This design was run with a modified .lib file in place of the original IHP SG13G2 PDK's. Gate delays, capacitances and power were changed (see the excerpt below), so these are not the results of the original IHP SG13G2. The PDK's .lef, .gds and wire RC files are unchanged.

## src/rtl/branch_skip_sequencer_pkg.sv

```systemverilog
// Shared definitions for the branch skip sequencer and its depth counter.
// The optional overflow check is enabled with the BRANCH_SKIP_OVF_CHECK_EN macro.
// That macro adds the SKIP_ERR state to skip_state_t.
package definitions;

  // Default width of the bracket nesting-depth counter.
  localparam int SKIP_DEPTH_W = 8;

  // Core opcode set. CBF and CBB are the forward and backward conditional branches.
  typedef enum logic [3:0] {
    NOP,
    INC,
    DEC,
    MVR,
    MVL,
    INP,
    OUT,
    CBF,
    CBB
  } op_code;

`ifdef BRANCH_SKIP_OVF_CHECK_EN
  typedef enum logic [1:0] {
    SKIP_IDLE,
    SKIP_SCAN,
    SKIP_DONE,
    SKIP_ERR
  } skip_state_t;
`else
  typedef enum logic [1:0] {
    SKIP_IDLE,
    SKIP_SCAN,
    SKIP_DONE
  } skip_state_t;
`endif

endpackage

```

## src/rtl/branch_skip_sequencer_depth.sv

```systemverilog
// Bracket nesting-depth counter for the branch skip sequencer.
// It supports load-to-1, increment and decrement.
// dec_to_zero flags a decrement that reaches zero.
// With BRANCH_SKIP_OVF_CHECK_EN, ovf flags an increment at the maximum depth,
// and the count saturates there instead of wrapping.
module skip_depth_counter
  import definitions::*;
#(
  parameter int DEPTH_W = SKIP_DEPTH_W
) (
  input  logic               clock,
  input  logic               reset,
  input  logic               load,
  input  logic               inc,
  input  logic               dec,
  output logic [DEPTH_W-1:0] count,
`ifdef BRANCH_SKIP_OVF_CHECK_EN
  output logic               ovf,
`endif
  output logic               dec_to_zero
);

  localparam logic [DEPTH_W-1:0] ONE       = DEPTH_W'(1);
  localparam logic [DEPTH_W-1:0] MAX_DEPTH = '1;

  // The matching CBB is the one that takes the depth from 1 to 0.
  assign dec_to_zero = dec && (count == ONE);

`ifdef BRANCH_SKIP_OVF_CHECK_EN
  assign ovf = inc && (count == MAX_DEPTH);
`endif

  // Depth register: reset clears it, a new skip loads it with 1, and CBF/CBB step it.
  always_ff @(posedge clock) begin
    // NOTE: state registers use non-blocking (<=) so every flop samples pre-edge values.
    if (reset) begin
      count <= '0;
    end else if (load) begin
      count <= ONE;
    end else if (inc) begin
`ifdef BRANCH_SKIP_OVF_CHECK_EN
      if (!ovf) count <= count + ONE;
`else
      count <= count + ONE;
`endif
    end else if (dec) begin
      count <= count - ONE;
    end
  end

endmodule

```

## src/rtl/branch_skip_sequencer.sv

```systemverilog
// Branch skip sequencer. When a forward branch (CBF) is not taken, it walks the
// instruction stream up to the matching CBB.
// While busy, it owns fetch_req and pc_advance.
// The optional overflow check (SKIP_ERR state and sticky error output) is
// enabled with the BRANCH_SKIP_OVF_CHECK_EN macro.
module branch_skip_sequencer
  import definitions::*;
#(
  parameter int DEPTH_W = SKIP_DEPTH_W
) (
  input  logic               clock,
  input  logic               reset,
  input  logic               start_skip,
  input  op_code             instruction,
  input  logic               instr_valid,
  output logic               fetch_req,
  output logic               pc_advance,
  output logic               busy,
  output logic               done,
  output logic [DEPTH_W-1:0] depth,
  output logic               error
);

  skip_state_t state;
  logic        accept;
  logic        load;
  logic        inc;
  logic        dec;
  logic        dec_to_zero;
`ifdef BRANCH_SKIP_OVF_CHECK_EN
  logic        ovf;
`endif

  // An instruction is consumed only while scanning. The PC advances in the same cycle.
  assign accept     = (state == SKIP_SCAN) && instr_valid;
  assign load       = (state == SKIP_IDLE) && start_skip;
  assign inc        = accept && (instruction == CBF);
  assign dec        = accept && (instruction == CBB);
  assign pc_advance = accept;

  skip_depth_counter #(
    .DEPTH_W(DEPTH_W)
  ) u_depth (
    .clock      (clock),
    .reset      (reset),
    .load       (load),
    .inc        (inc),
    .dec        (dec),
    .count      (depth),
`ifdef BRANCH_SKIP_OVF_CHECK_EN
    .ovf        (ovf),
`endif
    .dec_to_zero(dec_to_zero)
  );

`ifndef BRANCH_SKIP_OVF_CHECK_EN
  assign error = 1'b0;
`endif

  // Skip FSM with registered fetch_req, busy, done and error outputs.
  always_ff @(posedge clock) begin
    if (reset) begin
      state     <= SKIP_IDLE;
      fetch_req <= 1'b0;
      busy      <= 1'b0;
      done      <= 1'b0;
`ifdef BRANCH_SKIP_OVF_CHECK_EN
      error     <= 1'b0;
`endif
    end else begin
      case (state)
        SKIP_IDLE: begin
          if (start_skip) begin
            state     <= SKIP_SCAN;
            fetch_req <= 1'b1;
            busy      <= 1'b1;
          end
        end
        SKIP_SCAN: begin
`ifdef BRANCH_SKIP_OVF_CHECK_EN
          if (ovf) begin
            state     <= SKIP_ERR;
            fetch_req <= 1'b0;
            error     <= 1'b1;
          end else
`endif
          if (dec_to_zero) begin
            state     <= SKIP_DONE;
            fetch_req <= 1'b0;
            done      <= 1'b1;
          end
        end
        SKIP_DONE: begin
          state <= SKIP_IDLE;
          busy  <= 1'b0;
          done  <= 1'b0;
        end
`ifdef BRANCH_SKIP_OVF_CHECK_EN
        // Stay stalled with the error flagged until reset.
        SKIP_ERR: begin
          state <= SKIP_ERR;
        end
`endif
        default: begin
          state     <= SKIP_IDLE;
          fetch_req <= 1'b0;
          busy      <= 1'b0;
          done      <= 1'b0;
        end
      endcase
    end
  end

endmodule
```

## config.mk

```make
export PLATFORM = ihp-sg13g2
export DESIGN_NAME = branch_skip_sequencer
export DESIGN_NICKNAME = d
export VERILOG_FILES = /design/src/rtl/branch_skip_sequencer_pkg.sv /design/src/rtl/branch_skip_sequencer_depth.sv /design/src/rtl/branch_skip_sequencer.sv
export SDC_FILE = /design/constraint.sdc
export NUM_CORES = 1
export LEC_CHECK = 0
export BUFFER_PORTS_ARGS = -buffer_cell sg13g2_buf_2
export CORE_AREA = 20 20 83 86
export CTS_CLUSTER_SIZE = 7
export DETAILED_ROUTE_END_ITERATION = 10
export DIE_AREA = 0 0 103 106
export LIB_FILES = /design/modified/sg13g2_stdcell_typ_1p20V_25C.lib
export RECOVER_POWER = 25
export SYNTH_ARGS = -nofsm -noshare
export SYNTH_HDL_FRONTEND = slang
export SYNTH_HIERARCHICAL = 1
export SYNTH_SLANG_ARGS = --single-unit
export TNS_END_PERCENT = 20
```

## constraint.sdc

```tcl
create_clock -name clock -period 4.1 [get_ports clock]
set_clock_uncertainty 0.15 [all_clocks]
set_input_delay 0.82 -clock clock [delete_from_list [all_inputs] [get_ports clock]]
set_output_delay 0.82 -clock clock [all_outputs]
set_load 0.01 [all_outputs]
```

## ihp-sg13g2_excerpts/config.mk

```make
# Some lines of ihp-sg13g2/config.mk
# A value set with ?= is a default, which the design's own settings replace.
export DONT_USE_CELLS += \
sg13g2_lgcp_1 \
sg13g2_sighold \
sg13g2_slgcp_1 \
sg13g2_dfrbp_2
export MIN_ROUTING_LAYER    ?= Metal2
export MAX_ROUTING_LAYER    ?= Metal5
```

## ihp-sg13g2_excerpts/tech.lef

```lef
# Some lines of ihp-sg13g2/lef/sg13g2_tech.lef
LAYER Metal1
  TYPE ROUTING ;
  DIRECTION HORIZONTAL ;
  PITCH 0.42 ;
  WIDTH 0.16 ;
END Metal1
LAYER Metal2
  TYPE ROUTING ;
  DIRECTION VERTICAL ;
  PITCH 0.48 ;
  WIDTH 0.20 ;
END Metal2
LAYER Metal3
  TYPE ROUTING ;
  DIRECTION HORIZONTAL ;
  PITCH 0.42 ;
  WIDTH 0.20 ;
END Metal3
LAYER Metal4
  TYPE ROUTING ;
  DIRECTION VERTICAL ;
  PITCH 0.48 ;
  WIDTH 0.20 ;
END Metal4
LAYER Metal5
  TYPE ROUTING ;
  DIRECTION HORIZONTAL ;
  PITCH 0.42 ;
  WIDTH 0.20 ;
END Metal5
# Some lines of ihp-sg13g2/lef/sg13g2_stdcell.lef
SITE CoreSite
  CLASS CORE ;
  SIZE 0.48 BY 3.78 ;
END CoreSite
```

## ihp-sg13g2_excerpts/setRC.tcl

```tcl
# Some lines of ihp-sg13g2/setRC.tcl
# Resistance in kohm and capacitance in pF, per um of wire. Final timing uses extracted values instead.
set_layer_rc -layer Metal2 -resistance 2.53519E-03 -capacitance 1.69121E-04
set_layer_rc -layer Metal3 -resistance 1.54329E-03 -capacitance 1.82832E-04
set_layer_rc -layer Metal4 -resistance 6.31424E-04 -capacitance 1.66454E-04
set_layer_rc -layer Metal5 -resistance 6.84051E-04 -capacitance 8.57431E-05
set_wire_rc -signal -resistance 2.07259E-03 -capacitance 1.73072E-04
set_wire_rc -clock -resistance 2.48603E-03 -capacitance 1.44812E-04
```

## ihp-sg13g2_excerpts/modified/cells.lib

```liberty
/* modified .lib (not the original values) */
/* Excerpt of the modified library that the flow read. It holds, for a selection of cell families,
   the type with the most instances after synthesis of run 1. Some cells of the worst setup path
   after synthesis of run 1 are included. Some of that path's arcs have their delay table, with only
   the index points near the path's slews and loads. Where several tables fit an arc's edges, the
   slowest sets its delay; tables that set no delay on this path are left out. The other tables are
   samples, cut to their first index points. Other cells, attributes and tables are omitted. */
/* /design/modified/sg13g2_stdcell_typ_1p20V_25C.lib (modified) */
library (sg13g2_stdcell_typ_1p20V_25C) {
  delay_model : table_lookup;
  capacitive_load_unit (1,pf);
  leakage_power_unit : "1pW";
  time_unit : "1ns";
  voltage_unit : "1V";
  nom_voltage : 1.2;
  power_lut_template (POWER_7x7ds1) {
    variable_1 : input_transition_time;
    variable_2 : total_output_net_capacitance;
  }
  lu_table_template (TIMING_DELAY_7x7ds1) {
    variable_1 : input_net_transition;
    variable_2 : total_output_net_capacitance;
  }
  power_lut_template (passive_POWER_7x1ds1) {
    variable_1 : input_transition_time;
  }
  cell (sg13g2_a21oi_1) {
    area : 9.072;
    cell_leakage_power : 137.372;
    pin (Y) {
      direction : "output";
      function : "!((A1*A2)+B1)";
      timing () {
        related_pin : "A2";
        timing_sense : negative_unate;
        timing_type : combinational;
        cell_rise (TIMING_DELAY_7x7ds1) {
          index_1 ("0.0186, 0.0966");
          index_2 ("0.001, 0.0234, 0.039");
          values ( \
            "0.0697808, 0.236793, 0.351533", \
            "0.105568, 0.278939, 0.393859" \
          );
        }
      }
      internal_power () {
        related_pin : "B1";
        rise_power (POWER_7x7ds1) {
          index_1 ("0.0186, 0.0966, 0.174");
          index_2 ("0.001, 0.0234");
          values ( \
            "0.00189611, 0.00227442", \
            "0.00184585, 0.00206401", \
            "0.00197606, 0.00199928" \
          );
        }
      }
    }
    pin (A1) {
      direction : "input";
      capacitance : 0.0039181;
      rise_capacitance : 0.0038817;
      fall_capacitance : 0.0039545;
    }
    pin (A2) {
      direction : "input";
      capacitance : 0.00396434;
      rise_capacitance : 0.00402457;
      fall_capacitance : 0.00390411;
    }
    pin (B1) {
      direction : "input";
      capacitance : 0.00374178;
      rise_capacitance : 0.00383344;
      fall_capacitance : 0.00365013;
    }
  }
  cell (sg13g2_a22oi_1) {
    area : 10.8486;
    pin (Y) {
      direction : "output";
      function : "!((A1*A2)+(B1*B2))";
      timing () {
        related_pin : "B1";
        timing_sense : negative_unate;
        timing_type : combinational;
        when : "(A1 * !A2)";
        cell_fall (TIMING_DELAY_7x7ds1) {
          index_1 ("0.0186, 0.0966, 0.174, 0.3294");
          index_2 ("0.001, 0.0234");
          values ( \
            "0.0498977, 0.168304", \
            "0.0826439, 0.215614", \
            "0.102552, 0.255722", \
            "0.12948, 0.321443" \
          );
        }
      }
    }
    pin (A1) {
      direction : "input";
      capacitance : 0.00403469;
      rise_capacitance : 0.00400474;
      fall_capacitance : 0.00406465;
    }
    pin (A2) {
      direction : "input";
      capacitance : 0.0040244;
      rise_capacitance : 0.00409118;
      fall_capacitance : 0.00395763;
    }
    pin (B1) {
      direction : "input";
      capacitance : 0.00394923;
      rise_capacitance : 0.00412757;
      fall_capacitance : 0.00377091;
    }
    pin (B2) {
      direction : "input";
      capacitance : 0.00392001;
      rise_capacitance : 0.00400243;
      fall_capacitance : 0.0038376;
    }
  }
  cell (sg13g2_and4_1) {
    area : 14.5152;
    cell_leakage_power : 309.894;
    pin (X) {
      direction : "output";
      function : "(A*B*C*D)";
      timing () {
        related_pin : "D";
        timing_sense : positive_unate;
        timing_type : combinational;
        cell_rise (TIMING_DELAY_7x7ds1) {
          index_1 ("0.3294, 0.6408, 1.263");
          index_2 ("0.001, 0.0234, 0.039");
          values ( \
            "0.296604, 0.414036, 0.476387", \
            "0.360245, 0.484215, 0.54815", \
            "0.443517, 0.585646, 0.651299" \
          );
        }
      }
    }
    pin (A) {
      direction : "input";
      capacitance : 0.00274893;
      rise_capacitance : 0.00273342;
      fall_capacitance : 0.00276444;
    }
    pin (B) {
      direction : "input";
      capacitance : 0.00289512;
      rise_capacitance : 0.0029351;
      fall_capacitance : 0.00285512;
    }
    pin (C) {
      direction : "input";
      capacitance : 0.00288978;
      rise_capacitance : 0.00294057;
      fall_capacitance : 0.002839;
    }
    pin (D) {
      direction : "input";
      capacitance : 0.00289901;
      rise_capacitance : 0.00296075;
      fall_capacitance : 0.00283727;
    }
  }
  cell (sg13g2_buf_1) {
    area : 7.2576;
    cell_leakage_power : 133.484;
    pin (X) {
      direction : "output";
      function : "A";
      timing () {
        related_pin : "A";
        timing_sense : positive_unate;
        timing_type : combinational;
        cell_rise (TIMING_DELAY_7x7ds1) {
          index_1 ("0.0186, 0.0966");
          index_2 ("0.001, 0.0234, 0.039");
          values ( \
            "0.0616291, 0.142991, 0.197025", \
            "0.102888, 0.185043, 0.239165" \
          );
        }
      }
    }
    pin (A) {
      direction : "input";
      capacitance : 0.00321401;
      rise_capacitance : 0.00325568;
      fall_capacitance : 0.00317235;
    }
  }
  cell (sg13g2_dfrbpq_1) {
    area : 48.9888;
    cell_leakage_power : 801.51;
    pin (Q) {
      direction : "output";
      function : "IQ";
      timing () {
        related_pin : "CLK";
        timing_sense : non_unate;
        timing_type : rising_edge;
        cell_rise (TIMING_DELAY_7x7ds1) {
          index_1 ("0.0186, 0.0966");
          index_2 ("0.001, 0.0234");
          values ( \
            "0.26573, 0.376645", \
            "0.329601, 0.441493" \
          );
        }
      }
    }
    pin (CLK) {
      direction : "input";
      capacitance : 0.00329592;
      rise_capacitance : 0.00353353;
      fall_capacitance : 0.00301871;
      internal_power () {
        rise_power (passive_POWER_7x1ds1) {
          index_1 ("0.0186, 0.0966");
          values ( \
            "0.0111573, 0.0107671" \
          );
        }
      }
    }
    pin (D) {
      direction : "input";
      capacitance : 0.00168935;
      rise_capacitance : 0.00167734;
      fall_capacitance : 0.00170137;
    }
    pin (RESET_B) {
      direction : "input";
      capacitance : 0.00605313;
      rise_capacitance : 0.00606494;
      fall_capacitance : 0.00604327;
    }
    ff (IQ,IQN) {
      clear : "RESET_B'";
      clocked_on : "CLK";
      next_state : "D";
    }
  }
  cell (sg13g2_inv_1) {
    area : 5.4432;
    cell_leakage_power : 73.0837;
    pin (Y) {
      direction : "output";
      function : "!(A)";
      timing () {
        related_pin : "A";
        timing_sense : negative_unate;
        timing_type : combinational;
        cell_rise (TIMING_DELAY_7x7ds1) {
          index_1 ("0.0186, 0.0966");
          index_2 ("0.001, 0.0234, 0.039");
          values ( \
            "0.0248833, 0.102725, 0.155046", \
            "0.0481984, 0.154129, 0.208534" \
          );
        }
      }
    }
    pin (A) {
      direction : "input";
      capacitance : 0.00346961;
      rise_capacitance : 0.00353223;
      fall_capacitance : 0.00340701;
    }
  }
  cell (sg13g2_mux2_1) {
    area : 18.144;
    cell_leakage_power : 541.946;
    pin (X) {
      direction : "output";
      function : "(!S*A0)+(S*A1)";
      timing () {
        related_pin : "A0";
        timing_sense : positive_unate;
        timing_type : combinational;
        cell_rise (TIMING_DELAY_7x7ds1) {
          index_1 ("0.0186, 0.0966, 0.174");
          index_2 ("0.001, 0.0234, 0.039");
          values ( \
            "0.133751, 0.25331, 0.32846", \
            "0.193875, 0.313996, 0.38931", \
            "0.234789, 0.356422, 0.431978" \
          );
        }
      }
    }
    pin (A0) {
      direction : "input";
      capacitance : 0.00308641;
      rise_capacitance : 0.00313354;
      fall_capacitance : 0.00303927;
    }
    pin (A1) {
      direction : "input";
      capacitance : 0.00320192;
      rise_capacitance : 0.00324886;
      fall_capacitance : 0.00315498;
    }
    pin (S) {
      direction : "input";
      capacitance : 0.00560584;
      rise_capacitance : 0.00565721;
      fall_capacitance : 0.00555447;
    }
  }
  cell (sg13g2_nand2_1) {
    area : 7.2576;
    cell_leakage_power : 138.93;
    pin (Y) {
      direction : "output";
      function : "!(A*B)";
    }
    pin (A) {
      direction : "input";
      capacitance : 0.00392486;
      rise_capacitance : 0.00398159;
      fall_capacitance : 0.00386814;
    }
    pin (B) {
      direction : "input";
      capacitance : 0.00405024;
      rise_capacitance : 0.0042106;
      fall_capacitance : 0.00388987;
    }
  }
  cell (sg13g2_nand3b_1) {
    area : 12.7008;
    pin (Y) {
      direction : "output";
      function : "!(!A_N*B*C)";
      timing () {
        related_pin : "B";
        timing_sense : negative_unate;
        timing_type : combinational;
        cell_fall (TIMING_DELAY_7x7ds1) {
          index_1 ("0.0186, 0.0966, 0.174");
          index_2 ("0.001, 0.0234, 0.039");
          values ( \
            "0.0860342, 0.294403, 0.43719", \
            "0.123973, 0.345687, 0.489182", \
            "0.149964, 0.393271, 0.539412" \
          );
        }
      }
    }
    pin (A_N) {
      direction : "input";
      capacitance : 0.00302268;
      rise_capacitance : 0.00306343;
      fall_capacitance : 0.00298192;
    }
    pin (B) {
      direction : "input";
      capacitance : 0.0040434;
      rise_capacitance : 0.00418715;
      fall_capacitance : 0.00389964;
    }
    pin (C) {
      direction : "input";
      capacitance : 0.00406618;
      rise_capacitance : 0.00423116;
      fall_capacitance : 0.0039012;
    }
  }
  cell (sg13g2_nor2_1) {
    area : 7.2576;
    cell_leakage_power : 88.7281;
    pin (Y) {
      direction : "output";
      function : "!(A+B)";
    }
    pin (A) {
      direction : "input";
      capacitance : 0.00386166;
      rise_capacitance : 0.00382547;
      fall_capacitance : 0.00389786;
    }
    pin (B) {
      direction : "input";
      capacitance : 0.00370721;
      rise_capacitance : 0.00380082;
      fall_capacitance : 0.00361358;
    }
  }
  cell (sg13g2_nor4_1) {
    area : 10.8864;
    pin (Y) {
      direction : "output";
      function : "!(A+B+C+D)";
      timing () {
        related_pin : "C";
        timing_sense : negative_unate;
        timing_type : combinational;
        cell_rise (TIMING_DELAY_7x7ds1) {
          index_1 ("0.174, 0.3294");
          index_2 ("0.0234, 0.039, 0.0648");
          values ( \
            "0.813141, 1.17396, 1.76988", \
            "0.909916, 1.27431, 1.87021" \
          );
        }
      }
    }
    pin (A) {
      direction : "input";
      capacitance : 0.00379317;
      rise_capacitance : 0.00374955;
      fall_capacitance : 0.00383678;
    }
    pin (B) {
      direction : "input";
      capacitance : 0.00381381;
      rise_capacitance : 0.00380221;
      fall_capacitance : 0.00382539;
    }
    pin (C) {
      direction : "input";
      capacitance : 0.00377486;
      rise_capacitance : 0.00379244;
      fall_capacitance : 0.00375727;
    }
    pin (D) {
      direction : "input";
      capacitance : 0.00359739;
      rise_capacitance : 0.00371406;
      fall_capacitance : 0.00348073;
    }
  }
  cell (sg13g2_o21ai_1) {
    area : 9.072;
    cell_leakage_power : 150.702;
    pin (Y) {
      direction : "output";
      function : "!((A1+A2)*B1)";
      timing () {
        related_pin : "A1";
        timing_sense : negative_unate;
        timing_type : combinational;
        cell_rise (TIMING_DELAY_7x7ds1) {
          index_1 ("0.0186, 0.0966, 0.174");
          index_2 ("0.001, 0.0234");
          values ( \
            "0.112962, 0.37793", \
            "0.161139, 0.432694", \
            "0.192464, 0.479563" \
          );
        }
      }
    }
    pin (A1) {
      direction : "input";
      capacitance : 0.00445045;
      rise_capacitance : 0.00457272;
      fall_capacitance : 0.00432817;
    }
    pin (A2) {
      direction : "input";
      capacitance : 0.00440959;
      rise_capacitance : 0.00465635;
      fall_capacitance : 0.00416283;
    }
    pin (B1) {
      direction : "input";
      capacitance : 0.00423671;
      rise_capacitance : 0.0043555;
      fall_capacitance : 0.00411792;
    }
  }
  cell (sg13g2_or3_1) {
    area : 12.7008;
    cell_leakage_power : 247.504;
    pin (X) {
      direction : "output";
      function : "(A+B+C)";
      timing () {
        related_pin : "B";
        timing_sense : positive_unate;
        timing_type : combinational;
        cell_fall (TIMING_DELAY_7x7ds1) {
          index_1 ("0.174, 0.3294, 0.6408");
          index_2 ("0.001, 0.0234, 0.039");
          values ( \
            "0.28347, 0.40641, 0.468008", \
            "0.334634, 0.462896, 0.525299", \
            "0.405258, 0.544371, 0.608757" \
          );
        }
      }
      internal_power () {
        related_pin : "C";
        rise_power (POWER_7x7ds1) {
          index_1 ("0.0186, 0.0966, 0.174");
          index_2 ("0.001, 0.0234");
          values ( \
            "0.00557344, 0.00601944", \
            "0.00529998, 0.00563233", \
            "0.00523206, 0.00545174" \
          );
        }
      }
    }
    pin (A) {
      direction : "input";
      capacitance : 0.00293148;
      rise_capacitance : 0.00294344;
      fall_capacitance : 0.00291954;
    }
    pin (B) {
      direction : "input";
      capacitance : 0.00285622;
      rise_capacitance : 0.00289775;
      fall_capacitance : 0.00281469;
    }
    pin (C) {
      direction : "input";
      capacitance : 0.00271548;
      rise_capacitance : 0.00282431;
      fall_capacitance : 0.00260666;
    }
  }
  cell (sg13g2_tiehi) {
    area : 7.2576;
    cell_leakage_power : 124.842;
    pin (L_HI) {
      direction : "output";
      function : "1";
    }
  }
  cell (sg13g2_xor2_1) {
    area : 14.5152;
    cell_leakage_power : 371.482;
    pin (X) {
      direction : "output";
      function : "(A^B)";
      timing () {
        related_pin : "A";
        timing_sense : non_unate;
        timing_type : combinational;
        cell_rise (TIMING_DELAY_7x7ds1) {
          index_1 ("0.0186, 0.0966, 0.174");
          index_2 ("0.001, 0.0234, 0.039");
          values ( \
            "0.0663606, 0.215454, 0.317567", \
            "0.0986937, 0.252857, 0.355303", \
            "0.11848, 0.284342, 0.387645" \
          );
        }
      }
    }
    pin (A) {
      direction : "input";
      capacitance : 0.00620489;
      rise_capacitance : 0.00627874;
      fall_capacitance : 0.00613103;
    }
    pin (B) {
      direction : "input";
      capacitance : 0.00554646;
      rise_capacitance : 0.00563411;
      fall_capacitance : 0.00545881;
    }
  }
}
```

The following results are with the modified .lib, not the original.
**Word-level counts from Yosys, hierarchy flattened**

Index checks and enable logic that the tools add are counted.

- Output and inout port bits: 13
- Input bits: 8
- Flip-flop bits (word level): 13
- Logic and storage cells: 43

- Multiplexer cells: 12
- Bitwise gates (word level): 3
- Add/subtract/negate cells: 2
- Reductions and logical operators: 13
- Eq/ne operators: 7

Operator list:

| cell | number |
|---|---|
| two-way mux 8 bit | 2 |
| adder 8 x 1 -> 8 bit, second input constant | 1 |
| equality test 8 x 1 -> 1 bit, second input constant | 1 |
| subtractor 8 x 1 -> 8 bit, second input constant | 1 |
| AND reduction 2 bit | 3 |
| logical AND 1 bit | 5 |
| equality test 4 x 3 -> 1 bit, second input constant | 1 |
| equality test 4 bit, second input constant | 1 |
| two-way mux 1 bit | 4 |
| two-way mux 2 bit | 2 |
| != test 2 bit, second input constant | 2 |
| case mux 1 bit (2 select lines) | 2 |
| case mux 2 bit (2 select lines) | 1 |
| NOT 1 bit | 3 |
| case mux 1 bit (3 select lines) | 1 |
| AND reduction 3 bit | 1 |
| nonzero test 3 bit | 1 |
| equality test 2 x 1 -> 1 bit, second input constant | 1 |
| equality test 2 bit, second input constant | 1 |
| logical NOT 2 bit | 1 |
| nonzero test 2 bit | 1 |
| OR reduction 2 bit | 1 |

**Logic depth before layout (Yosys ltp)**

Gate-level depths: netlist of run 1.

- Depth after elaboration: 6
- Mapped depth: 7
- Depth with buffers taken out: 7

**Hierarchy**

Netlist of run 1, hierarchy kept.

By module, submodules not included:

| module | cells an instance | times used | area each (µm²) | seq. area each (µm²) |
|---|---|---|---|---|
| skip_depth_counter | 57 | 1 | 890.8 | 391.9 |
| branch_skip_sequencer | 32 | 1 | 486.3 | 244.9 |

**Worst setup path before layout of run 1**

No wires, ideal clock.

- Kind: input -> register
- Start: input port instr_valid
- End: register u_depth.count[5]
- Buffers on the path: 0
- Data required time: 3.724 ns
- Stages: 6
- Library setup time: 0.226 ns
- Arrival time: 3.188 ns
- Setup slack: 0.536 ns
- Path through: nand3b_1 nor4_1 and4_1 a22oi_1 or3_1 a21oi_1

- Longest elaborated chain between the ends: 3
- Elaborated cells on any way between the ends: 5
- Classes of those cells: mux (1); reduce/logical (4)

RTL lines:

| item | RTL line | source |
|---|---|---|
| from (decl) | branch_skip_sequencer.sv:15 | `input logic instr_valid,` |
| logical AND 1 bit * | branch_skip_sequencer.sv:35 | `assign accept = (state == SKIP_SCAN) && instr_valid;` |
| logical AND 1 bit * | branch_skip_sequencer.sv:37 | `assign inc = accept && (instruction == CBF);` |
| named net inc | branch_skip_sequencer.sv:27 | `logic inc;` |
| two-way mux 8 bit or nonzero test 2 bit (tied branches) | -- |  |
| to (signal assigned) | branch_skip_sequencer_depth.sv:44 | `count <= count + ONE;` |
| to (signal assigned) | branch_skip_sequencer_depth.sv:47 | `count <= count - ONE;` |
| to (decl) | branch_skip_sequencer_depth.sv:16 | `output logic [DEPTH_W-1:0] count,` |

Mark *: on every way through the listed nets, which the timed path passes. The rest lies on a longest branch.
A chain may end at the register's enable or synchronous reset.

**Worst setup path after layout of run 1**

- Start: input port instr_valid
- End: register u_depth.count[3]

- Longest elaborated chain between the ends: 3
- Elaborated cells on any way between the ends: 5
- Classes of those cells: mux (1); reduce/logical (4)

RTL lines:

| item | RTL line | source |
|---|---|---|
| logical AND 1 bit | branch_skip_sequencer.sv:35 |  |
| logical AND 1 bit | branch_skip_sequencer.sv:38 | `assign dec = accept && (instruction == CBB);` |
| named net dec | branch_skip_sequencer.sv:28 | `logic dec;` |
| nonzero test 2 bit (no source line) | -- |  |

The timed path passes the listed nets, and every way through them passes these cells.

**Use of the excerpt's cells after synthesis of run 1**

Cells by type:

| library cell | number | area of all instances (µm²) |
|---|---|---|
| dfrbpq_1 | 13 | 636.9 |
| a21oi_1 | 8 | 72.6 |
| inv_1 | 8 | 43.5 |
| nor2_1 | 6 | 43.5 |
| o21ai_1 | 5 | 45.4 |
| or3_1 | 4 | 50.8 |
| nor4_1 | 4 | 43.5 |
| nand2_1 | 4 | 29.0 |
| a22oi_1 | 3 | 32.5 |
| mux2_1 | 2 | 36.3 |
| and4_1 | 2 | 29.0 |
| xor2_1 | 2 | 29.0 |
| buf_1 | 2 | 14.5 |
| tiehi | 2 | 14.5 |
| nand3b_1 | 1 | 12.7 |
| other types (13) | 23 | 243.1 |
| all cells | 89 | 1,377.0 |

**Cell delays on the worst setup path before layout of run 1**

No wires, ideal clock.

- Kind: input -> register
- Input arrival: 0.8200 ns

Arc by arc:

| library cell | timing arc | edge in and out | slew at the input (ns) | output load (pF) | arc delay (ns) |
|---|---|---|---|---|---|
| nand3b_1 | B->Y | rise->fall | 0.0000 | 0.0109 | 0.1679 |
| nor4_1 | C->Y | fall->rise | 0.1975 | 0.0334 | 1.0605 |
| and4_1 | D->X | rise->rise | 1.1878 | 0.0118 | 0.5006 |
| a22oi_1 | B1->Y | rise->fall | 0.1224 | 0.0214 | 0.2167 |
| or3_1 | B->X | fall->fall | 0.2392 | 0.0039 | 0.3212 |
| a21oi_1 | A2->Y | fall->rise | 0.0765 | 0.0017 | 0.1016 |

- Arrival time: 3.1884 ns
- Data required time: 3.7244 ns
- Setup slack: 0.5359 ns

The following results are with the modified .lib, not the original.
==> reports/metrics.yaml, run 1 <==
status: "completed"
cp_max_fo: 4
grt_remaining_overflow: 0
cap_violations: 0
drc_errors: 0
max_stage_delay_ps: 790
cts_sinks: 13
rsz0062_at_grt: "no"
worst_ep_required_time_ps: 3930
synth.top_cell.area_share: 0.462
start_util: 0.365
die_y_um: 106
synth.avg_cell_area_um2: 15.5
syn_area_mm2: 0.00138
finish.utilization: 0.437
tapCellCount: 0
cp.arrival_ps: 3110
routed-via-count: 675
crit_path_end_kind: "flop"
critPathSlowestCell: "nor4_1"
die_w_um: 103
tightestPinTransition_ps: 808
post-place-ws_ps: 596
crit_buf_inv: 1
synthFlopType: "dfrbpq_1"
ant_nets: 0
h-tree-depth: 1
rows: 16
vias_per_cell: 5.49
leakagePower_nw: 277
criticalPathCategory: "primary input to flop"
grt_use_total: 0.0373
grt_pass1_wl_um: 4400
syn_to_final_growth_pct: 19.6
gp_congestion: 0.529
cts_buffers: 3
wirelength_metal2_um: 1370
clock_path_buffers: 2
fin_tns_setup_ps: 0
setup-violations-final: 0
syn_inst: 89
yosysTopAreaCell: "dfrbpq_1"
cts_root_buf: "buf_2"
drive_above_1_share: 0.146
clk_pin_slew_ps: 100
hp-class: "flop to flop"
routedWlPerCell_um: 21.7
drt_pass1_iterations: 4
relSlewSlack: 0.678
nets: 132
worstPathCellList: "buf_2, nand3b_1, nor4_1, nand2b_1, or4_1, and3_1, nor3_1"
fanout_violations: 0
insertion_delay_ps: 240
ios: 21
io_buffers: 19
register_area_um2: 637
synth_cell_types: 28
dpl_cell_area_mm2: 0.00163
cp-start-kind: "primary input"
wl_metal4_um: 57
core_area_mm2: 0.00377
ys_ff_latch: 13
multiInputGateArea_um2: 655
synth_common_cells: "13 x dfrbpq_1, 8 x a21oi_1, 8 x inv_1, 6 x nor2_1, 5 x o21ai_1"
finalCriticalPeriod_ps: 3270
antenna_found_initial: 0
setup_ws_ps: 826
wl_metal3_um: 1250
design_area_mm2: 0.00165
layoutNonFillerInstCount: 123
synthTopCellsByArea: "dfrbpq_1 46%, a21oi_1 5.3%, or3_1 3.7%"
yosysSeqAreaShare: 0.462
crit_family: "simple AND/OR/NAND/NOR gates"
drt_iter0_drc: 46
ctsHoldBuffers: 0
power_density_mw_per_mm2: 144
wirelength_um: 2670
grt_pass1_vias: 710
hpwl_um: 2150
drv_slew: 0
die_area_mm2: 0.0109
hold_viol_final: 0
ir_worst_vdd_mv: 0.819
antenna_cells: 0
cts_tree: "done"
dp_cells: 119
max_freq_mhz: 305
fillCellCount: 248
cts_resized: 0
cts_setup_buffers: 0
yosys_warnings: 4
grt_max_degree: 9
yosysMostFrequentCell: "dfrbpq_1"
fin_crit_sh: 0.799
-- metal layers --
metal   vias up  part of all wire  track usage
Metal1      371                 -            -
Metal2      291              0.51       0.0929
Metal3       13              0.47       0.0609
Metal4        0             0.021            0
Metal5        -                 0            0
-- report_power, final --
| part | switching [W] | total [W] | internal (W) |
|---|---|---|---|
| Sequential | 0.00000252 | 0.000177 | 0.000174 |
| Combinational | 0.0000130 | 0.0000194 | 0.00000633 |
| Clock | 0.0000307 | 0.0000409 | 0.00000996 |
| Total | 0.0000462 | 0.000237 | 0.000190 |
-- cells by family after synthesis --
family / Yosys count / synth area share
xor+xnor: 3 / 0.0316
other cells: 3 / 0.0158
mux: 2 / 0.0264
buf+inv: 10 / 0.0422
simple gates: 41 / 0.303
compound gates: 17 / 0.119
flops: 13 / 0.462
-- per-stage QoR --
stage	hold slack, ps	power, W
floorplan	377	0.000194
global placement	373	0.000200
detailed placement	394	0.000201
CTS	442	0.000239
global route	516	0.000245
finish	429	0.000237
-- layout by cell type, fill, tap and decap left out, drive strengths merged, types with 4 or more instances in the layout --
| cell type | n |
|---|---|
| nor3 | 4 |
| a21oi | 8 |
| inv | 9 |
| dfrbpq | 13 |
| o21ai | 5 |
| tiehi | 13 |
| buf | 24 |
| nand2 | 4 |
| nor2 | 6 |
| or3 | 4 |
| nor4 | 5 |
-- area by class of cell --
| cell class | instances | area share |
|---|---|---|
| Sequential cell | 13 | 0.387 |
| Clock buffer | 3 | 0.0165 |
| Timing Repair Buffer | 21 | 0.108 |
| Inverter | 8 | 0.0264 |
| Multi-Input combinational cell | 63 | 0.398 |
| Tie cell | 14 | 0.0617 |
| Clock inverter | 1 | 0.00330 |
-- worst register-to-register path: stages (launching register included) --
cell and delay (ps):
dfrbpq_1 520, nand3b_1 320, nor4_1 790, nand2b_1 460, or4_1 420, and3_1 160, nor3_1 180
-- flip-flops by register name (all words and copies together) (netlist names) --
name	count
state	2
fetch_req	1
busy	1
done	1
u_depth/count	8
-- final timing paths --
path                     from          endpoint  slack [ps]  cells after the start
hold / removal           done              done         430                      2
setup reg to reg     state[0]  u_depth/count[3]         850                      6
hold reg to reg          done              done         430                      2
setup / recovery  instr_valid  u_depth/count[3]         830                      7
No activity file was read; power rests on OpenSTA's default activity.
==> run 2: changes to the inputs <==
- clock period: 4.1 -> 2.7 ns (I/O delays scaled with it)
The following results are with the modified .lib, not the original.
==> run 2 against run 1 <==
Total power grew 51%. Non-clock buffer count grew 6. Sequential share of layout area is 1.5 points lower. Flip-flop and latch count stayed put. Largest power group unchanged.
==> reports/metrics.yaml, run 2 (same netlist as run 1, synthesis figures left out) <==
status: "completed"
grt_remaining_overflow: 0  # unchanged
drt_pass1_iterations: 4  # unchanged
drc_errors: 0  # unchanged
h-tree-depth: 1  # unchanged
relSlewSlack: 0.852  # +0.175
nets: 138  # +4.5%
cp_max_fo: 6  # +2
leakagePower_nw: 271  # -2.3%
insertion_delay_ps: 240  # about the same
whs_ps: 387  # -42.7 ps
wl_metal3_um: 1040  # -17%
grt_use_total: 0.0346  # -0.00270
setup_ws_ps: 207  # -619 ps
ios: 21  # unchanged
fillCellCount: 247  # -0.40%
multiInputGateArea_um2: 677  # +3.3%
cts_tree: "done"
worst_ep_required_time_ps: 2560  # -1370 ps
rr_worst_depth: 8  # +2
drive_above_1_share: 0.163  # +0.0164
reg2reg_from: "state[1]"
ant_nets: 0  # unchanged
grt_max_degree: 9  # unchanged
grt_pass1_wl_um: 4030  # -8.3%
die_y_um: 106  # unchanged
antenna_found_initial: 0  # unchanged
io_buffers: 19  # unchanged
syn_to_final_growth_pct: 24.4
tapCellCount: 0  # unchanged
drt_iter0_drc: 59  # +28%
crit_path_end_kind: "flop"
cp.arrival_ps: 2360  # -750 ps
switching_share: 0.192  # -0.00306
hpwl_um: 2070  # -3.6%
rr_endpoint: "u_depth/count[7]"
hp-start: "reset"
regMostFlops: "u_depth/count"
cts_root_buf: "buf_2"
routedWlPerCell_um: 19.4  # -11%
wl_metal4_um: 45  # -21%
holdPathEnd: "u_depth/count[0]"
power_frac_clock: 0.170  # -0.003
ctsHoldBuffers: 0  # unchanged
die_w_um: 103  # unchanged
max_freq_mhz: 401
final_cell_mix: "17 x buf_2, 13 x dfrbpq_1, 13 x tiehi, 13 x buf_1, 9 x inv_1"
power_frac_seq: 0.746  # about the same
finalCriticalPeriod_ps: 2490
drv_slew: 0  # unchanged
fanout_violations: 0  # unchanged
gp_congestion: 0.493  # -6.7%
fin_tns_setup_ps: 0  # unchanged
largest_reg_flops: 8  # unchanged
fin_crit_sh: 0.923
hold_viol_final: 0  # unchanged
pwr-share-comb: 0.083  # about the same
post-place-ws_ps: -156  # -753 ps
vias_per_cell: 5.30  # -3.4%
rows: 16  # unchanged
register_area_um2: 637  # unchanged
grt_pass1_vias: 662  # -6.8%
wirelength_um: 2500  # -6.4%
routed-via-count: 684  # +1.3%
ir_worst_vdd_mv: 2.12  # +160%
core_area_mm2: 0.00377  # unchanged
final_common_cell: "buf_2"
cts_buffers: 3  # unchanged
hold_depth: 2  # unchanged
tightestPinTransition_ps: 371  # -438 ps
setup-violations-final: 0  # unchanged
power_density_mw_per_mm2: 210  # +46%
clk_pin_slew_ps: 100  # about the same
cts_sinks: 13  # unchanged
criticalPathCategory: "flop to flop"
die_area_mm2: 0.0109  # unchanged
hp-class: "primary input to flop"
cap_violations: 0  # unchanged
switching_power_w: 0.0000689  # +49%
start_util: 0.365  # unchanged
antenna_cells: 0  # unchanged
power.internal_w: 0.000290  # +52%
wirelength_metal2_um: 1420  # +3.6%
clock_path_buffers: 2  # unchanged
top_regs: "u_depth/count x8, state x2"
cp-start-kind: "flop"
ff2ff_setup_slack_ps: 210  # -640 ps
==> run 2: cell count changes in the layout (fill, tap and decap cells not counted) <==
cell	before	now
nand2b_2	0	2
nor4_1	4	3
nand2b_1	3	1
buf_1	7	13
nor4_2	1	2
==> run 2: worst max path at each step <==
stage / startpoint / end / cells after the start / slack [ps]
3_5_place_dp: instr_valid / u_depth/count[3] / 8 / -160
2_1_floorplan: instr_valid / u_depth/count[5] / 6 / -150
6_report: state[1] / u_depth/count[7] / 8 / 210
3_3_place_gp: instr_valid / u_depth/count[7] / 8 / -50
4_1_cts: state[0] / u_depth/count[3] / 7 / 70
5_1_grt: state[0] / u_depth/count[7] / 7 / -20
==> run 2: cell type report <==
cell class / instances / area share
inverters: 8 / 0.0254
clock buffers: 3 / 0.0159
tie cells: 14 / 0.0593
repair buffers: 27 / 0.129
multi-input cells: 63 / 0.395
clock inverters: 1 / 0.00318
flip-flops and latches: 13 / 0.372
==> run 2: power groups by stage <==
stage / combinational [W] / clock, W / sequential, W
4_1_cts: 0.0000303 / 0.0000644 / 0.000268
3_5_place_dp: 0.0000301 / 0 / 0.000275
3_3_place_gp: 0.0000298 / 0 / 0.000275
2_1_floorplan: 0.0000169 / 0 / 0.000277
6_report: 0.0000299 / 0.0000612 / 0.000268
5_1_grt: 0.0000343 / 0.0000706 / 0.000268
==> run 2: metrics by stage <==
stage	cell area, µm²	power (W)	cells	util
6_report	1710	0.000359	129	0.454
5_1_grt	1710	0.000373	129	0.454
4_1_cts	1710	0.000362	128	0.453
3_5_place_dp	1680	0.000306	124	0.445
3_3_place_gp	1680	0.000305	124	0.445
2_1_floorplan	1470	0.000294	100	-
==> run 2: timing repair <==
action                                  CTS  global route
setup buffers                             0             1
endpoints found under the setup margin    0             3
gates resized for setup                   0             1
==> run 2: metal layers <==
layer,global-route usage,up-vias,part of all wire
Metal1,-,385,-
Metal2,0.0892,287,0.57
Metal3,0.0543,12,0.42
Metal4,0,0,0.018
Metal5,0,-,0
==> run 2: worst max-delay path: stages (launching register included) <==
cell and delay [ps]:
dfrbpq_1 360, nand3b_1 250, buf_1 160, nor4_2 330, buf_2 230, nor2_1 100, a22oi_1 330, o21ai_1 240
a21oi_1 120
==> run 3: changes to the inputs <==
- PLACE_DENSITY: unset -> 0.63
The following results are with the modified .lib, not the original.
==> run 3 against run 2 <==
Critical endpoint is now u_depth/count[6]. Worst hold slack worse by 6.0 ps. Total power about the same. Global-route usage about the same. Critical path type unchanged. Register-to-register slack about the same. Setup slack worse by 8.5 ps. Sequential power about the same. Combinational power up 3%. Design area down 0.11%. Largest power group unchanged. Clock-buffer cell count unchanged. Non-clock buffer count unchanged.
==> reports/metrics.yaml, run 3 (same netlist as run 1, synthesis figures left out) <==
grt_use_total: 0.0344  # -0.000193
cts_resized: 0  # unchanged
drt_iter0_drc: 74  # +25%
core_area_mm2: 0.00377  # unchanged
rsz0062_at_grt: "yes"
grt_pass1_vias: 677  # +2.3%
worst_ep_required_time_ps: 2580  # +20 ps
h-tree-depth: 1  # unchanged
dpl_cell_area_mm2: 0.00167  # -0.43%
antenna_cells: 0  # unchanged
vias_per_cell: 5.13  # -3.2%
power.internal_w: 0.000290  # +0.14%
ff2ff_setup_slack_ps: 200  # about the same
leakagePower_nw: 271  # +0.33%
grt_pass1_wl_um: 4110  # +2.0%
grt_remaining_overflow: 0  # unchanged
insertion_delay_ps: 230  # about the same
clk_pin_slew_ps: 110  # about the same
drive_above_1_share: 0.171  # +0.00775
ctsHoldBuffers: 0  # unchanged
worstPathCellList: "nand3b_1, buf_1, nor4_2, buf_2, nand2b_1, mux2_1, or3_1, a21oi_1"
cp-start-kind: "flop"
pwr-share-comb: 0.086  # +0.003
design_area_mm2: 0.00171  # -0.11%
final_cell_mix: "19 x buf_2, 13 x dfrbpq_1, 13 x tiehi, 11 x buf_1, 9 x inv_1"
rows: 16  # unchanged
io_buffers: 19  # unchanged
max_stage_delay_ps: 380  # +20 ps
hpwl_um: 1980  # -4.5%
grt_max_degree: 9  # unchanged
cp.arrival_ps: 2380  # +20 ps
hp-class: "primary input to flop"
dp_cells: 123  # -0.81%
layoutNonFillerInstCount: 129  # unchanged
power_density_mw_per_mm2: 210  # about the same
regMostFlops: "u_depth/count"
cts_root_buf: "buf_2"
max_freq_mhz: 400  # -0.34%
drt_pass1_iterations: 4  # unchanged
cp_max_fo: 8  # +2
power_frac_clock: 0.169  # about the same
cts_sinks: 13  # unchanged
routedWlPerCell_um: 18.9  # -2.6%
final_common_cell: "buf_2"
wirelength_um: 2440  # -2.6%
switching_power_w: 0.0000683  # -0.86%
crit_family: "simple AND/OR/NAND/NOR gates"
hold_depth: 2  # unchanged
hp-start: "reset"
fin_tns_setup_ps: 0  # unchanged
hold_viol_final: 0  # unchanged
start_util: 0.365  # unchanged
fin_crit_sh: 0.926  # +0.00313
critPathSlowestCell: "dfrbpq_1"
post-place-ws_ps: -98.3  # +58.1 ps
criticalPathCategory: "flop to flop"
nets: 138  # unchanged
setup-violations-final: 0  # unchanged
die_y_um: 106  # unchanged
relSlewSlack: 0.873  # +0.0205
cap_violations: 0  # unchanged
ios: 21  # unchanged
crit_buf_inv: 2  # unchanged
die_w_um: 103  # unchanged
top_regs: "u_depth/count x8, state x2"
fanout_violations: 0  # unchanged
rr_endpoint: "u_depth/count[6]"
setup_ws_ps: 199  # -8.45 ps
largest_reg_flops: 8  # unchanged
drc_errors: 0  # unchanged
status: "completed"
cts_setup_buffers: 0  # unchanged
tapCellCount: 0  # unchanged
drv_slew: 0  # unchanged
crit_path_end_kind: "flop"
cts_tree: "done"
switching_share: 0.190  # -0.00156
routed-via-count: 662  # -3.2%
reg2reg_from: "state[0]"
antenna_found_initial: 0  # unchanged
holdPathEnd: "u_depth/count[0]"
ant_nets: 0  # unchanged
ir_worst_vdd_mv: 1.50  # -29%
rr_worst_depth: 8  # unchanged
cts_buffers: 3  # unchanged
syn_to_final_growth_pct: 24.2
power_w: 0.000359  # about the same
power_frac_seq: 0.745  # about the same
finalCriticalPeriod_ps: 2500  # +8.46 ps
tightestPinTransition_ps: 319  # -51.5 ps
clock_path_buffers: 2  # unchanged
die_area_mm2: 0.0109  # unchanged
gp_congestion: 0.489  # -0.83%
run 3: how the worst max path moves through the flow:
stage                start               end  slack, ps  cells past startpoint
2_1_floorplan  instr_valid  u_depth/count[5]       -150                      6
3_3_place_gp   instr_valid  u_depth/count[7]        -50                      8
3_5_place_dp   instr_valid  u_depth/count[7]       -100                      8
4_1_cts           state[0]  u_depth/count[7]        100                      7
5_1_grt           state[0]  u_depth/count[3]        -50                      7
6_report          state[0]  u_depth/count[6]        200                      8
run 3: metal layers:
layer / wire, µm / track usage / up-vias
Metal3: 1020 / 0.0494 / 4
Metal2: 1390 / 0.0952 / 276
Metal1: - / - / 382
Metal5: 0 / 0 / -
Metal4: 25 / 0 / 0
run 3: power groups by stage:
stage / registers [W] / logic [W] / clock network (W)
6_report: 0.000267 / 0.0000307 / 0.0000606
5_1_grt: 0.000268 / 0.0000354 / 0.0000730
4_1_cts: 0.000267 / 0.0000305 / 0.0000656
3_5_place_dp: 0.000275 / 0.0000304 / 0
3_3_place_gp: 0.000275 / 0.0000300 / 0
2_1_floorplan: 0.000277 / 0.0000169 / 0
run 3: final cells by class:
| class | count | area [µm²] |
|---|---|---|
| repair buffers | 27 | 225 |
| flip-flops and latches | 13 | 637 |
| clock buffers | 3 | 27.2 |
| tie cells | 14 | 102 |
| fillers | 246 | 2060 |
| inverters | 8 | 43.5 |
| clock inverters | 1 | 5.44 |
| multi-input cells | 63 | 671 |
run 3: metrics by stage:
stage          hold slack [ps]   util
2_1_floorplan              377      -
3_3_place_gp               370  0.443
3_5_place_dp               373  0.443
4_1_cts                    367  0.451
5_1_grt                    359  0.453
6_report                   381  0.453
